===== src/rtl/pc_seq_pkg.sv =====
//==============================================================================
// Module : pc_seq_pkg
// Brief  : Shared types, constants and PC helper for the pc_sequencer slice.
//          Build option: PC_SEQ_STACK_CIRCULAR_EN selects a circular return stack.
// Rev    : 1.0  initial release
//==============================================================================
`default_nettype none

package pc_seq_pkg;

  typedef enum logic [1:0] {
    STK_NONE = 2'd0,
    STK_PUSH = 2'd1,
    STK_POP  = 2'd2
  } stack_op_t;

  localparam int   PC_RESET_VAL = 0;
  localparam logic PHASE_FETCH  = 1'b0;

`ifdef PC_SEQ_STACK_CIRCULAR_EN
  localparam bit STACK_CIRCULAR = 1'b1;
`else
  localparam bit STACK_CIRCULAR = 1'b0;
`endif

  // Callers truncate to their own address width, which gives the modulo wrap.
  function automatic logic [31:0] next_pc(input logic [31:0] pc);
    return pc + 32'd1;
  endfunction

endpackage

`default_nettype wire


===== src/rtl/ret_stack.sv =====
//==============================================================================
// Module : ret_stack
// Brief  : DEPTH x WIDTH return-address LIFO with occupancy and full/empty.
//          CIRCULAR (from PC_SEQ_STACK_CIRCULAR_EN) lets a full push overwrite the oldest entry.
// Rev    : 1.0  initial release
//==============================================================================
`default_nettype none

module ret_stack
  import pc_seq_pkg::*;
#(
  parameter int DEPTH    = 4,
  parameter int WIDTH    = 12,
  parameter bit CIRCULAR = 1'b0,
  localparam int PTR_W   = $clog2(DEPTH),
  localparam int SP_W    = PTR_W + 1
) (
  input  logic             clk,
  input  logic             reset,
  input  stack_op_t        op,
  input  logic [WIDTH-1:0] push_data,
  output logic [WIDTH-1:0] top,
  output logic [SP_W-1:0]  sp,
  output logic             full,
  output logic             empty
);

  logic [WIDTH-1:0] r_mem [DEPTH];
  logic [PTR_W-1:0] r_ptr;
  logic [SP_W-1:0]  r_sp;
  logic             w_full;
  logic             w_empty;
  logic             w_push;
  logic             w_pop;

  assign w_full  = (r_sp == SP_W'(DEPTH));
  assign w_empty = (r_sp == '0);
  assign w_push  = (op == STK_PUSH) && (!w_full || CIRCULAR);
  assign w_pop   = (op == STK_POP) && !w_empty;

  // r_ptr is the next free slot; once full it also addresses the oldest entry.
  always_ff @(posedge clk or negedge reset) begin
    if (!reset) begin
      r_ptr <= '0;
      r_sp  <= '0;
    end else if (w_push) begin
      r_ptr <= r_ptr + PTR_W'(1);
      if (!w_full) r_sp <= r_sp + SP_W'(1);
    end else if (w_pop) begin
      r_ptr <= r_ptr - PTR_W'(1);
      r_sp  <= r_sp - SP_W'(1);
    end
  end

  always_ff @(posedge clk) begin
    if (w_push) r_mem[r_ptr] <= push_data;
  end

  assign top   = r_mem[r_ptr - PTR_W'(1)];
  assign sp    = r_sp;
  assign full  = w_full;
  assign empty = w_empty;

endmodule

`default_nettype wire


===== src/rtl/pc_sequencer.sv =====
//==============================================================================
// Module : pc_sequencer
// Brief  : Program counter, fetch/execute phase, fetch register and CALL/RET stack.
//          Build option: PC_SEQ_STACK_CIRCULAR_EN (circular return stack, no overflow error).
// Rev    : 1.0  initial release
//==============================================================================
`default_nettype none

module pc_sequencer
  import pc_seq_pkg::*;
#(
  parameter int ADDR_W      = 12,
  parameter int BYTE_W      = 8,
  parameter int OPC_W       = 4,
  parameter int STACK_DEPTH = 4,
  localparam int SP_W       = $clog2(STACK_DEPTH) + 1
) (
  input  logic                    clk,
  input  logic                    reset,
  input  logic [BYTE_W-1:0]       program_byte,
  input  logic                    inc_pc,
  input  logic                    load_pc,
  input  logic                    call,
  input  logic                    ret,
  input  logic [ADDR_W-1:0]       load_addr,
  input  logic                    stall,
  input  logic                    err_clr,
  output logic [ADDR_W-1:0]       rom_addr,
  output logic                    phase,
  output logic [OPC_W-1:0]        instr,
  output logic [BYTE_W-OPC_W-1:0] oprnd,
  output logic [SP_W-1:0]         sp,
  output logic                    stack_full,
  output logic                    stack_empty,
  output logic                    stack_err
);

  logic [ADDR_W-1:0]       r_pc;
  logic                    r_phase;
  logic [OPC_W-1:0]        r_instr;
  logic [BYTE_W-OPC_W-1:0] r_oprnd;
  logic                    r_err;

  logic [ADDR_W-1:0]       w_pc_inc;
  logic [ADDR_W-1:0]       w_pc_next;
  logic [ADDR_W-1:0]       w_stk_top;
  stack_op_t               w_stk_op;
  logic                    w_err_set;
  logic                    w_full;
  logic                    w_empty;

  assign w_pc_inc = ADDR_W'(next_pc(32'(r_pc)));

  always_comb begin
    w_pc_next = r_pc;
    w_stk_op  = STK_NONE;
    w_err_set = 1'b0;
    if (call && ret) begin
      // Conflicting stack request: stack untouched, PC falls to jump/increment.
      w_err_set = 1'b1;
      if (load_pc)     w_pc_next = load_addr;
      else if (inc_pc) w_pc_next = w_pc_inc;
    end else if (ret) begin
      if (w_empty) begin
        w_pc_next = w_pc_inc;
        w_err_set = 1'b1;
      end else begin
        w_pc_next = w_stk_top;
        w_stk_op  = STK_POP;
      end
    end else if (call) begin
      w_pc_next = load_addr;
      if (w_full && !STACK_CIRCULAR) w_err_set = 1'b1;
      else                           w_stk_op  = STK_PUSH;
    end else if (load_pc) begin
      w_pc_next = load_addr;
    end else if (inc_pc) begin
      w_pc_next = w_pc_inc;
    end
    if (stall) begin
      w_pc_next = r_pc;
      w_stk_op  = STK_NONE;
      w_err_set = 1'b0;
    end
  end

  always_ff @(posedge clk or negedge reset) begin
    if (!reset) begin
      r_pc    <= ADDR_W'(PC_RESET_VAL);
      r_phase <= PHASE_FETCH;
      r_instr <= '0;
      r_oprnd <= '0;
      r_err   <= 1'b0;
    end else begin
      r_pc  <= w_pc_next;
      r_err <= w_err_set | (r_err & ~err_clr);
      if (!stall) begin
        r_phase <= ~r_phase;
        if (r_phase == PHASE_FETCH) begin
          r_instr <= program_byte[BYTE_W-1 -: OPC_W];
          r_oprnd <= program_byte[BYTE_W-OPC_W-1:0];
        end
      end
    end
  end

  ret_stack #(
    .DEPTH    (STACK_DEPTH),
    .WIDTH    (ADDR_W),
    .CIRCULAR (STACK_CIRCULAR)
  ) u_ret_stack (
    .clk       (clk),
    .reset     (reset),
    .op        (w_stk_op),
    .push_data (w_pc_inc),
    .top       (w_stk_top),
    .sp        (sp),
    .full      (w_full),
    .empty     (w_empty)
  );

  assign rom_addr    = r_pc;
  assign phase       = r_phase;
  assign instr       = r_instr;
  assign oprnd       = r_oprnd;
  assign stack_full  = w_full;
  assign stack_empty = w_empty;
  assign stack_err   = r_err;

endmodule

`default_nettype wire

===== config.mk =====
export PLATFORM = asap7
export DESIGN_NAME = pc_sequencer
export DESIGN_NICKNAME = d
export VERILOG_FILES = /design/src/rtl/pc_seq_pkg.sv /design/src/rtl/ret_stack.sv /design/src/rtl/pc_sequencer.sv
export SDC_FILE = /design/constraint.sdc
export NUM_CORES = 1
export LEC_CHECK = 0
export BUFFER_PORTS_ARGS = -buffer_cell BUFx4_ASAP7_75t_R
export CORE_UTILIZATION = 45
export CORNER = TC
export CTS_CLUSTER_SIZE = 10
export DETAILED_ROUTE_END_ITERATION = 6
export GPL_ROUTABILITY_DRIVEN = 0
export HOLD_SLACK_MARGIN = 3.0
export PLACE_DENSITY = 0.74
export SETUP_SLACK_MARGIN = 20.0
export SLEW_MARGIN = 10
export SYNTH_ARGS = -nofsm -noshare
export SYNTH_HDL_FRONTEND = slang
export SYNTH_SLANG_ARGS = --single-unit
export TNS_END_PERCENT = 100

===== constraint.sdc =====
# times in ps, capacitances in fF
create_clock -name clk -period 930 [get_ports clk]
set_input_delay 93 -clock clk [delete_from_list [all_inputs] [get_ports clk]]
set_output_delay 93 -clock clk [all_outputs]
set_load 10 [all_outputs]

# --- Word-level counts from Yosys, hierarchy flattened ---
# Memories as Yosys holds them, arrays and structs flattened.
# Cells that the tools add are included.
totals:
  ff_bits: 27
  mem_bits_rw: 48
  n_memories: 1
memory_table:
  columns: ["memory", "depth", "word_bits", "rd", "rd_clocked_by_memory_dff", "write_ports", "line_no", "source"]
  rows:
  - ["u_ret_stack.r_mem", 4, 12, 1, 0, 1, "ret_stack.sv:28", "logic [WIDTH-1:0] r_mem [DEPTH];"]
op_classes:
  addsub: 5
  n_eq_ne: 4
  mux: 25
  n_bitwise: 5
  n_reduce_logical: 9
ops:
  columns: ["operator", "count"]
  rows:
  - ["$mux W12", 6]
  - ["$add A12 B1 Y12 const B", 1]
  - ["$mux W2", 6]
  - ["$mux W1", 10]
  - ["$mux W3", 3]
  - ["$reduce_and A2 Y1", 2]
  - ["$add A3 B1 Y3 const B", 1]
  - ["$eq A3 B3 Y1 const B", 1]
  - ["$logic_and A1 B1 Y1", 3]
  - ["$logic_not A3 Y1", 1]
  - ["$not A1 Y1", 3]
  - ["$sub A3 B1 Y3 const B", 1]
  - ["$add A2 B1 Y2 const B", 1]
  - ["$eq A2 B1 Y1 const B", 1]
  - ["$eq A2 B2 Y1 const B", 1]
  - ["$logic_not A1 Y1", 2]
  - ["$ne A2 B2 Y1 const B", 1]
  - ["$reduce_bool A2 Y1", 1]
  - ["$sub A2 B1 Y2 const B", 1]
  - ["$and A1 B1 Y1", 1]
  - ["$or A1 B1 Y1", 1]

# --- Depth between registers and ports, before layout ---
# Gate-level depths: netlist of run 1.
depth:
  word_depth: 10
  depth_mapped: 9

# --- Cells and area by module ---
# Synthesis of run 1 repeated with hierarchy kept, for this count alone.
hier_totals:
  cells_unflattened: 555
  area_unflattened_um2: 69.459
modules_own_cells:
  columns: ["module", "n_inst", "cells_per_inst", "area_per_inst_um2"]
  rows:
  - ["ret_stack", 1, 324, 40.153]
  - ["pc_sequencer", 1, 231, 29.306]

# --- Worst setup path after synthesis of run 1 ---
# OpenSTA, ideal clock, no wires.
synth_path:
  path_type: "register to register"
  startpoint: "reg u_ret_stack.r_sp[0] (netlist: u_ret_stack.sp[0])"
  endpoint: "mem u_ret_stack.r_mem[1][10]"
  setup_ps: 19.2
  arrival_time_ps: 340.5
  required_ps: 910.8
  setup_slack_ps: 570.3
  stages_incl_launch_ff: 10
  period_less_slack_ps: 359.7
  cell_sequence: "DFFASRHQNx1 > NAND2x1 > NOR2x1 > OR3x1 > BUFx2 > OR3x1 > BUFx2 > BUFx3 > NAND2x1 > OA21x2"
synth_via:
  elab_chain_cells: 10
synth_rtl:
  columns: ["item", "line_no", "source"]
  rows:
  - ["start: declaration", "ret_stack.sv:30", "logic [SP_W-1:0] r_sp;"]
  - ["start signal: assignment", "ret_stack.sv:48", "if (!w_full) r_sp <= r_sp + SP_W'(1);"]
  - ["start signal: assignment", "ret_stack.sv:51", "r_sp <= r_sp - SP_W'(1);"]
  - ["$eq A3 B3 Y1 (*)", "ret_stack.sv:36", "assign w_full = (r_sp == SP_W'(DEPTH));"]
  - ["named net stack_full", "pc_sequencer.sv:33", "output logic stack_full,"]
  - ["$mux W1", "pc_sequencer.sv:73", "if (w_full && !STACK_CIRCULAR) w_err_set = 1'b1;"]
  - ["$mux W1", "pc_sequencer.sv:71", "end else if (call) begin"]
  - ["$mux W2", "pc_sequencer.sv:63", "end else if (ret) begin"]
  - ["$mux W2", "pc_sequencer.sv:58", "if (call && ret) begin"]
  - ["$mux W2", "pc_sequencer.sv:80", "if (stall) begin"]
  - ["$eq A2 B1 Y1", "ret_stack.sv:38", "assign w_push = (op == STK_PUSH) && (!w_full || CIRCULAR);"]
  - ["$logic_and A1 B1 Y1 (*)", "ret_stack.sv:38", null]
  - ["$mux W1 (*)", "ret_stack.sv:56", "if (w_push) r_mem[r_ptr] <= push_data;"]
  - ["$mux W1 (implied by the code) (*)", "ret_stack.sv:56", null]
  - ["end: declaration", "ret_stack.sv:28", null]
# Mark *: on every way through the listed nets, which the timed path passes. The rest lies on a longest branch.

# --- Final worst setup path of run 1 ---
layout_path:
  startpoint: "reg u_ret_stack.r_sp[0] (netlist: u_ret_stack.sp[0])"
  endpoint: "out stack_empty"
layout_via:
  elab_chain_cells: 1
layout_rtl:
  columns: ["item", "line_no", "source"]
  rows:
  - ["$logic_not A3 Y1", "ret_stack.sv:37", "assign w_empty = (r_sp == '0);"]
  - ["end: declaration", "pc_sequencer.sv:34", "output logic stack_empty,"]
# Every way passes these cells.

==> flow_metrics.py, run 1 <==
metrics = {
    "finish": {
        "layout.area.seq_um2": 24.2,
        "finish.instance_area_um2": 73.2,
        "antenna_cells_inserted": 0,
        "areaGrowthSynthToFinish_pct": 13.8,
        "filler_cell_count": 725,
        "drive_gt1_frac": 0.366,
        "multi_input_comb_area_um2": 34.6,
        "nNetsFinal": 594,
    },
    "clock_tree": {
        "h-tree-depth": 3,
        "insertion_delay_ps": 66,
        "cts.root.buffer_cell": "BUFx4",
        "cts.hold.buffers_added": 0,
        "clk_pin_slew_ps": 27,
        "cts_num_sinks": 75,
        "post_cts.resized_instances": 0,
        "tritoncts": "built",
        "cts_setup_buffers": 0,
        "cts_max_path_buffers": 2,
        "cts_buffers": 9,
    },
    "run_status": {
        "outcome": "finished clean",
    },
    "timing": {
        "timing_worst_slew_pin_value_ps": 215,
        "fin_tns_setup_ps": 0,
        "clock_skew_ps": 4.79,
        "post-route-worst-setup-slack_ps": 495,
        "timing.final.hold_violations": 0,
        "relSlewSlack": 0.327,
        "finalCritPeriodShare": 0.468,
        "rsz0062_at_grt": "no",
        "max_clock_freq_ghz": 2.30,
        "final_max_slew_viol_count": 0,
        "setup_viol_count_final": 0,
        "post-route-min-period_ps": 435,
    },
    "global_routing": {
        "globalRouteTotalUtil": 0.0812,
        "grt.overflow.total": 0,
        "global_route_wire_length_before_repair_um": 2060,
        "grt_start_max_net_pins": 45,
        "via_count_of_the_first_global_routing_pass": 4216,
    },
    "placed_design": {
        "numPortBuffers": 54,
        "place_area_um2": 70.7,
        "detailed_place_hpwl_um": 925,
        "dp_worst_setup_slack_ps": 503,
    },
    "detailed_routing": {
        "route.m3.wl_um": 602,
        "drt.antenna.violating_nets": 0,
        "dr.first_iter.drc_count": 69,
        "routed_wirelength_um": 1290,
        "routedLengthm2_um": 537,
        "detailroute.via_count": 4613,
        "firstDrtPassIters": 5,
        "route.detailed.vias_per_inst": 7.02,
        "dr_wl_m4_um": 103,
        "wl_per_cell_um": 1.96,
        "drc": 0,
    },
    "die": {
        "design.die.area_um2": 195,
        "chipHeight_um": 14.0,
        "floorplan.io_pins": 55,
        "row_count": 43,
        "core_area_um2": 138,
        "floorplan.die.width_um": 14.0,
        "effective_utilization_at_floorplan": 0.466,
    },
    "yosys": {
        "post_synth_instance_area_um2": 64.3,
        "post_synth_inst_count": 511,
        "netlist-cell-type-count": 30,
        "average_cell_area_after_synthesis_um2": 0.126,
        "postSynthRegisterBits": 75,
        "synth-seq-area-share": 0.377,
        "synth.yosys.warnings": 1,
    },
    "power_and_ir_drop": {
        "p_total_uw": 576,
        "p_leak_nw": 54.7,
        "power-per-cell-area_nw_per_um2": 7870,
        "vdd_drop_max_mv": 2.39,
    },
    "flow_run": {
        "cap_violations": 0,
    },
    "worst_setup_path": {
        "start_kind": "flop",
        "crit_path_cell_trace": "NAND2x1 -> OR2x2 -> INVx1 -> BUFx4",
        "cp_data_arrival_time_ps": 343,
        "timing.reg2reg.worst_path_depth": 6,
        "timing.critical_path.slowest_stage_cell": "DFFASRHQNx1",
        "cpPeakStageDelay_ps": 74,
        "end_kind": "primary output",
        "path_max_fanout": 16,
        "worstSetupPathType": "flop to primary output",
        "timing.critical_path.required_ps": 837,
    },
    "worst_hold_path": {
        "worst_hold_path_type": "input pin to asynchronous set/reset pin",
    },
}
==> sequential cells by signal, indices dropped and copies added (netlist names) <==
| signal | count |
|---|---|
| u_ret_stack.r_mem | 48 |
| rom_addr | 12 |
| instr | 4 |
| oprnd | 4 |
| u_ret_stack.sp | 3 |
| u_ret_stack.r_ptr | 2 |
| phase | 1 |
| stack_err | 1 |
==> cells in the final DEF, fill, tap and decap left out, drive strengths merged <==
cell and count:
AND2 16, AND3 3, AND4 2, AO21 41
AO221 8, AO32 1, AOI21 3, BUF 66
CKINVDC 2, DFFASRHQN 27, DFFHQN 48, INV 62
NAND2 68, NOR2 26, NOR3 2, OA21 55
OA211 35, OA22 2, OAI21 4, OAI22 2
OR2 6, OR3 29, OR4 10, OR5 2
TIEHI 27, XNOR2 22, XOR2 2
==> critical path, delay by kind of cell, from the launching register on <==
family / cells / cell delay [ps]
flip-flops: 1 / 74
AND/OR/NAND/NOR: 2 / 73
buffers and inverters: 2 / 125
==> routing by layer <==
metal / GRT usage / vias to the layer above / part of all wire
M1: - / 1788 / -
M2: 0.197 / 2527 / 0.42
M3: 0.154 / 258 / 0.47
M4: 0.0190 / 40 / 0.080
M5: 0.0275 / 0 / 0.034
M6: 0 / 0 / 0
M7: 0 / - / 0
==> cells by family after synthesis <==
kind of cell	after synthesis	synth area share
and+or+nand+nor	164	0.230
other	1	0.000680
xor gates and xnor gates	24	0.0605
DFF	75	0.377
buffers and inverters	96	0.0843
AOI/OAI and AO/OA	151	0.248
==> final timing paths <==
path | from | endpoint | slack, ps
max in group asynchronous | reset | rom_addr[5] | 871
hold / removal | reset | instr[0] | 33
hold reg to reg | stack_err | stack_err | 57
setup reg to reg | u_ret_stack.r_ptr[0] | rom_addr[9] | 507
setup / recovery | u_ret_stack.sp[0] | stack_empty | 495
min in group clk | err_clr | stack_err | 37
==> stage by stage <==
stage               std cells  hold slack, ps   util
floorplan                 537            54.7      -
detailed placement        641            58.6  0.513
global route              657            29.9  0.531
global placement          641            56.9  0.513
finish                    657            32.5  0.531
CTS                       657            34.1  0.531
==> power by group <==
part,switching [mW],internal (mW)
Combinational,0.149,0.145
Sequential,0.0403,0.167
Clock,0.0407,0.0343
Total,0.230,0.346
==> area by class of cell <==
type | count | area share
inverters | 59 | 0.0352
clock buffers | 11 | 0.0201
multi-input cells | 339 | 0.473
repair buffers | 55 | 0.0764
tie cells | 27 | 0.0161
flip-flops and latches | 75 | 0.331
well taps | 86 | 0.0342
clock inverters | 5 | 0.0141
==> synthesized netlist by cell type <==
cell | instances | share of area
AO32x1 | 1 | 0.0018
AND3x1 | 3 | 0.0041
OA211x2 | 35 | 0.063
OR5x1 | 2 | 0.0036
NAND2x1 | 68 | 0.092
NOR3x1 | 2 | 0.0050
OA21x2 | 55 | 0.087
OR2x2 | 6 | 0.0082
NOR2x1 | 26 | 0.035
BUFx3 | 5 | 0.0068
OA22x2 | 2 | 0.0045
XOR2x2 | 2 | 0.0050
DFFHQNx1 | 48 | 0.22
OR3x1 | 29 | 0.039
AND4x1 | 2 | 0.0032
XNOR2x1 | 3 | 0.0082
XNOR2x2 | 19 | 0.047
BUFx2 | 31 | 0.035
OR4x1 | 7 | 0.011
OR4x2 | 3 | 0.0054
AO21x1 | 41 | 0.056
DFFASRHQNx1 | 27 | 0.16
INVx1 | 59 | 0.040
BUFx6f | 1 | 0.0023
AOI21x1 | 3 | 0.0054
AND2x2 | 16 | 0.022
TIEHIx1 | 1 | 0.00068
OAI22x1 | 2 | 0.0045
OAI21x1 | 4 | 0.0073
AO221x1 | 8 | 0.018
Note: power is estimated with default switching activity, not from simulation.
==> inputs of run 2 (changes only) <==
Settings changed: ABC_AREA from default to 1, PLACE_DENSITY 0.74 to 0.73.
Clock period 930 ps to 430 ps, I/O delays scaled along.
==> run 2 against run 1 <==
Count of clock-buffer cells in the layout increased by 1; register-to-register slack worse by 420 ps; synthesized cell count rose by 11%; non-clock buffer count rose by 6; clock skew fell by 0.23 ps; utilization down 0.81 points; largest power group unchanged.
==> flow_metrics.py, run 2 <==
metrics = {
    "worst_setup_path": {
        "timing.reg2reg.worst_path_depth": 8,
        "end_kind": "flop",
        "worstSetupPathType": "flop to flop",
        "cpPeakStageDelay_ps": 103,
        "cp_num_buf_inv": 2,
        "crit_path_cell_trace": "INVx3 -> NOR2x1 -> INVx1 -> OAI21x1 -> OAI21x1 -> OAI21x1 -> NOR2x1 -> OAI21x1",
        "critPathTopFamily": "flip-flops",
        "critical_path.most_common_cell": "OAI21x1",
        "timing.critical_path.required_ps": 477,
        "r2r_end": "rom_addr[3]",
        "r2r_setup_slack_ps": 85,
        "rr_startpoint": "u_ret_stack.r_ptr[1]",
        "cp_data_arrival_time_ps": 392,
        "timing.critical_path.slowest_stage_cell": "DFFASRHQNx1",
        "start_kind": "flop",
        "path_max_fanout": 17,
    },
    "detailed_routing": {
        "dr.first_iter.drc_count": 95,
        "wl_per_cell_um": 2.03,
        "firstDrtPassIters": 3,
        "drt.antenna.violating_nets": 0,
        "route.detailed.vias_per_inst": 6.90,
        "routedLengthm2_um": 581,
        "dr_wl_m4_um": 105,
        "route.m3.wl_um": 758,
        "detailroute.via_count": 5049,
        "routed_wirelength_um": 1490,
        "drc": 0,
    },
    "die": {
        "row_count": 45,
        "chipHeight_um": 14.5,
        "floorplan.die.width_um": 14.5,
        "effective_utilization_at_floorplan": 0.463,
        "core_area_um2": 151,
        "design.die.area_um2": 209,
        "floorplan.io_pins": 55,
    },
    "timing": {
        "post-route-min-period_ps": 345,
        "relSlewSlack": 0.540,
        "setup_viol_count_final": 0,
        "timing.final.hold_violations": 0,
        "fin_tns_setup_ps": 0,
        "max_clock_freq_ghz": 2.90,
        "final_max_slew_viol_count": 0,
        "finalCritPeriodShare": 0.802,
        "rsz0062_at_grt": "no",
        "timing_worst_slew_pin_value_ps": 147,
        "clock_skew_ps": 4.56,
    },
    "yosys": {
        "ys_dominant_reg_cell": "DFFHQNx1",
        "post_synth_inst_count": 569,
        "synth.yosys.warnings": 1,
        "netlist-cell-type-count": 39,
        "post_synth_main_area_contributors": "DFFHQNx1, DFFASRHQNx1, AO21x1",
        "synthMostInstantiatedCell": "AO21x1",
        "synth_top_area_share": 0.200,
        "average_cell_area_after_synthesis_um2": 0.123,
        "synth-seq-area-share": 0.347,
        "postSynthRegisterBits": 75,
        "synthArstFlopShare": 0.360,
        "post_synth_instance_area_um2": 69.9,
        "yosysTopAreaCell": "DFFHQNx1",
        "synth.top_cells.by_count": "AO21x1, INVx1, NOR2x1",
    },
    "finish": {
        "commonest_cells_after_routing_fill_and_taps_aside": "AO21x1, INVx1, BUFx4, NOR2x1, OAI21x1",
        "register_bank_with_the_most_flops": "u_ret_stack.r_mem",
        "areaGrowthSynthToFinish_pct": 12.9,
        "layout.cells.most_common": "AO21x1",
        "filler_cell_count": 824,
        "antenna_cells_inserted": 0,
        "number_of_flip_flops_under_the_largest_register_name": 48,
        "finalNonFillerCells": 732,
        "multi_input_comb_area_um2": 38.7,
        "drive_gt1_frac": 0.240,
        "nNetsFinal": 665,
        "layout.area.seq_um2": 24.2,
    },
    "clock_tree": {
        "clk_pin_slew_ps": 26,
        "cts_setup_buffers": 0,
        "insertion_delay_ps": 66,
        "post_cts.resized_instances": 0,
        "cts_max_path_buffers": 2,
        "h-tree-depth": 3,
        "cts_buffers": 9,
        "tritoncts": "built",
        "cts.root.buffer_cell": "BUFx4",
        "cts_num_sinks": 75,
    },
    "global_routing": {
        "global_route_wire_length_before_repair_um": 2420,
        "globalRouteTotalUtil": 0.0904,
        "grt.overflow.total": 0,
        "via_count_of_the_first_global_routing_pass": 4848,
        "grt_start_max_net_pins": 26,
    },
    "run_status": {
        "outcome": "finished clean",
    },
    "power_and_ir_drop": {
        "p_total_mw": 1.27,
        "p_leak_nw": 59.2,
        "vdd_drop_max_mv": 3.36,
        "power-per-cell-area_nw_per_um2": 16100,
    },
    "placed_design": {
        "numPortBuffers": 54,
        "dp_cells": 712,
        "detailed_place_hpwl_um": 1070,
    },
    "worst_hold_path": {
        "worst_hold_path_type": "input pin to asynchronous set/reset pin",
    },
    "flow_run": {
        "cap_violations": 0,
    },
}
[run 2: changes by cell type after synthesis, moves of 30 or more]
cell	previous run	this run
AND3x1	3	33
OAI21x1	4	50
NAND2x1	68	28
OA21x2	55	16
AO21x1	41	90
OA211x2	35	0
[run 2: report_power, final]
group	switching (mW)	internal (mW)
registers	0.0677	0.364
logic	0.406	0.259
clock network	0.0815	0.0903
total	0.555	0.714
[run 2: final cells by class]
| class | count | area share |
|---|---|---|
| well taps | 90 | 0.0333 |
| tie cells | 27 | 0.0150 |
| clock inverters | 4 | 0.00407 |
| inverters | 84 | 0.0499 |
| repair buffers | 61 | 0.0769 |
| multi-input cells | 379 | 0.490 |
| clock buffers | 12 | 0.0237 |
| flip-flops and latches | 75 | 0.307 |
[run 2: logic make-up (layout without fill, tap and decap cells)]
| family | count (synthesis) | in the layout | synth area share |
|---|---|---|---|
| flops | 75 | 75 | 0.347 |
| xor+xnor | 13 | 13 | 0.0300 |
| compound gates | 204 | 204 | 0.302 |
| simple gates | 162 | 162 | 0.221 |
| other cells | 1 | 27 | 0.000626 |
| buf+inv | 114 | 161 | 0.0995 |
[run 2: per-stage QoR]
| stage | setup slack (ps) | utilization | instance area [um^2] | hold slack (ps) |
|---|---|---|---|---|
| after floorplan | 145 | - | 71.0 | 21.8 |
| after global placement | 96.1 | 0.506 | 76.4 | 58.0 |
| after detailed placement | 92.9 | 0.506 | 76.4 | 58.1 |
| after CTS | 91.0 | 0.523 | 78.9 | 4.87 |
| after global routing | 74.7 | 0.523 | 78.9 | 4.65 |
| final | 85.1 | 0.523 | 78.9 | 6.32 |
[run 2: worst min-delay path: stages]
cell	delay (ps)
BUFx2	13
BUFx2	15
BUFx4	29
[run 2: worst max-delay path by stage]
| stage | to | startpoint | slack, ps | depth (start not counted) |
|---|---|---|---|---|
| 2_1_floorplan | rom_addr[3] | rom_addr[2] | 145 | 8 |
| 3_3_place_gp | rom_addr[3] | u_ret_stack.r_ptr[1] | 96 | 8 |
| 3_5_place_dp | rom_addr[3] | u_ret_stack.r_ptr[1] | 93 | 8 |
| 4_1_cts | rom_addr[3] | u_ret_stack.r_ptr[1] | 91 | 8 |
| 5_1_grt | rom_addr[3] | u_ret_stack.r_ptr[1] | 75 | 8 |
| 6_report | rom_addr[3] | u_ret_stack.r_ptr[1] | 85 | 8 |
[run 2: repair_timing]
action	in CTS	in global routing
setup endpoints to repair	0	0
hold endpoints to repair	28	0
hold buffers	4	0
[run 2: layer usage]
layer  vias to the layer above  part of all wire  global-route usage
M5                           0             0.030              0.0240
M4                          50             0.071              0.0241
M6                           0                 0                   0
M1                        1969                 -                   -
M7                           -                 0                   0
M2                        2774              0.39               0.205
M3                         256              0.51               0.185
==> inputs of run 3 (changes only) <==
Settings changed: PLACE_DENSITY 0.73 to 0.76.
Clock period 430 ps to 281 ps, I/O delays scaled along.
==> run 3 against run 2 <==
Sequential cell count stayed put; clock skew up 0.50 ps; routed wire length grew 2.2%; sequential share of layout area fell by 2.8 points; critical path type unchanged; largest power group unchanged.
==> flow_metrics.py, run 3 (same netlist as run 2, synthesis figures left out) <==
metrics = {
    "finish": {
        "drive_gt1_frac": 0.327,
        "register_bank_with_the_most_flops": "u_ret_stack.r_mem",
        "antenna_cells_inserted": 0,
        "layout.cells.most_common": "AO21x1",
        "number_of_flip_flops_under_the_largest_register_name": 48,
        "commonest_cells_after_routing_fill_and_taps_aside": "AO21x1, INVx1, BUFx4, OAI21x1",
        "nNetsFinal": 732,
        "areaGrowthSynthToFinish_pct": 24.1,
    },
    "detailed_routing": {
        "drt.antenna.violating_nets": 0,
        "detailroute.via_count": 5401,
        "routedLengthm2_um": 583,
        "drc": 0,
        "route.m3.wl_um": 756,
        "dr.first_iter.drc_count": 122,
        "route.detailed.vias_per_inst": 6.76,
        "wl_per_cell_um": 1.90,
        "dr_wl_m4_um": 123,
        "firstDrtPassIters": 3,
        "routed_wirelength_um": 1520,
    },
    "worst_setup_path": {
        "timing.critical_path.required_ps": 327,
        "start_kind": "flop",
        "crit_start": "u_ret_stack.sp[2]",
        "crit_path_cell_trace": "INVx3 -> AO21x2 -> NOR3x2 -> AO21x1 -> BUFx6f -> XOR2x2",
        "timing.reg2reg.worst_path_depth": 6,
        "cpPeakStageDelay_ps": 77,
        "timing.critical_path.slowest_stage_cell": "DFFASRHQNx1",
        "end_kind": "flop",
        "rr_startpoint": "u_ret_stack.sp[2]",
        "cp_data_arrival_time_ps": 310,
        "path_max_fanout": 6,
        "r2r_end": "u_ret_stack.r_ptr[0]",
        "r2r_setup_slack_ps": 17,
        "endpoint": "u_ret_stack.r_ptr[0]",
        "worstSetupPathType": "flop to flop",
    },
    "power_and_ir_drop": {
        "power-per-cell-area_nw_per_um2": 24500,
        "combinationalPowerShare": 0.578,
        "sw_frac_of_total": 0.417,
        "total_switching_power_uw": 886,
        "p_leak_nw": 71.3,
        "power.clock.fraction": 0.125,
        "vdd_drop_max_mv": 5.27,
        "sequentialPowerShare": 0.297,
        "internal_power_mw": 1.24,
    },
    "global_routing": {
        "global_route_wire_length_before_repair_um": 2450,
        "via_count_of_the_first_global_routing_pass": 5075,
        "grt_start_max_net_pins": 28,
        "grt.overflow.total": 0,
        "globalRouteTotalUtil": 0.0901,
    },
    "timing": {
        "final_max_slew_viol_count": 0,
        "timing_worst_slew_pin_value_ps": 137,
        "post-route-min-period_ps": 264,
        "finalCritPeriodShare": 0.939,
        "hold-worst-slack_ps": 5.25,
        "rsz0062_at_grt": "yes",
        "setup_viol_count_final": 0,
        "max_clock_freq_ghz": 3.79,
        "clock_skew_ps": 5.06,
        "timing.final.hold_violations": 0,
        "fin_tns_setup_ps": 0,
        "relSlewSlack": 0.572,
    },
    "clock_tree": {
        "h-tree-depth": 3,
        "cts_buffers": 9,
        "cts.root.buffer_cell": "BUFx4",
        "insertion_delay_ps": 65,
        "clk_pin_slew_ps": 23,
        "cts_num_sinks": 75,
        "cts_max_path_buffers": 2,
        "tritoncts": "built",
    },
    "die": {
        "floorplan.die.width_um": 14.5,
        "chipHeight_um": 14.5,
        "design.die.area_um2": 209,
        "core_area_um2": 151,
        "floorplan.io_pins": 55,
        "effective_utilization_at_floorplan": 0.463,
        "row_count": 45,
    },
    "placed_design": {
        "detailed_place_hpwl_um": 1070,
        "numPortBuffers": 54,
    },
    "worst_hold_path": {
        "worst_hold_path_type": "input pin to flop",
        "worstHoldPathCells": 3,
    },
    "run_status": {
        "outcome": "finished clean",
    },
    "flow_run": {
        "cap_violations": 0,
    },
}
[run 3: timing repair]
action / CTS / global route
gates cloned: 1 / 1
gates resized for setup: 8 / 20
hold endpoints to repair: 33 / 1
setup buffers: 26 / 5
hold buffers: 8 / 1
pin swaps: 13 / 12
endpoints found under the setup margin: 27 / 36
[run 3: worst min path at each step]
| stage | from | slack [ps] | to |
|---|---|---|---|
| after global routing | program_byte[4] | 3 | instr[0] |
| final | program_byte[1] | 5 | oprnd[1] |
| after CTS | program_byte[3] | 3 | oprnd[3] |
| after floorplan | reset | 7 | instr[0] |
| after global placement | reset | 43 | u_ret_stack.sp[0] |
| after detailed placement | reset | 43 | oprnd[1] |
[run 3: final cells by class]
type / instances / area, um^2
tap: 90 / 2.62
tie: 27 / 1.18
clock buffer: 15 / 2.22
fill: 752 / 64.1
sequential: 75 / 24.2
multi-input combinational: 380 / 39.5
inverter: 84 / 4.16
clock inverter: 1 / 0.0729
timing repair buffer: 127 / 12.8
[run 3: power groups by stage]
stage | registers [mW] | clock network [mW] | logic [mW]
finish | 0.632 | 0.266 | 1.23
global route | 0.639 | 0.279 | 1.28
CTS | 0.631 | 0.267 | 1.18
detailed placement | 0.650 | 0 | 1.11
global placement | 0.647 | 0 | 1.10
floorplan | 0.642 | 0 | 0.898
[run 3: per-layer routing]
metal  vias to the layer above  track usage  part of all wire
M7                           -            0                 0
M6                           0            0                 0
M5                           0       0.0334             0.038
M4                          59       0.0145             0.081
M3                         301        0.184              0.50
M2                        2935        0.206              0.38
M1                        2106            -                 -
[run 3: worst max-delay path, delay by kind of cell (launching register included)]
family | cells | cell delay [ps]
AO/OA/AOI/OAI | 2 | 68
XOR/XNOR | 1 | 34
buffers and inverters | 2 | 40
flip-flops | 1 | 77
AND/OR/NAND/NOR | 1 | 26
[run 3: per-stage QoR]
| stage | instance area (um^2) | power (mW) | utilization | std cells | worst slack [ps] |
|---|---|---|---|---|---|
| final | 86.8 | 2.13 | 0.575 | 799 | 17.1 |
| after global routing | 86.8 | 2.19 | 0.575 | 799 | 9.70 |
| after CTS | 85.4 | 2.08 | 0.566 | 792 | 17.1 |
| after detailed placement | 79.4 | 1.76 | 0.526 | 741 | 8.10 |
| after global placement | 79.4 | 1.74 | 0.526 | 741 | 13.7 |
| after floorplan | 71.3 | 1.54 | - | 595 | 7.25 |
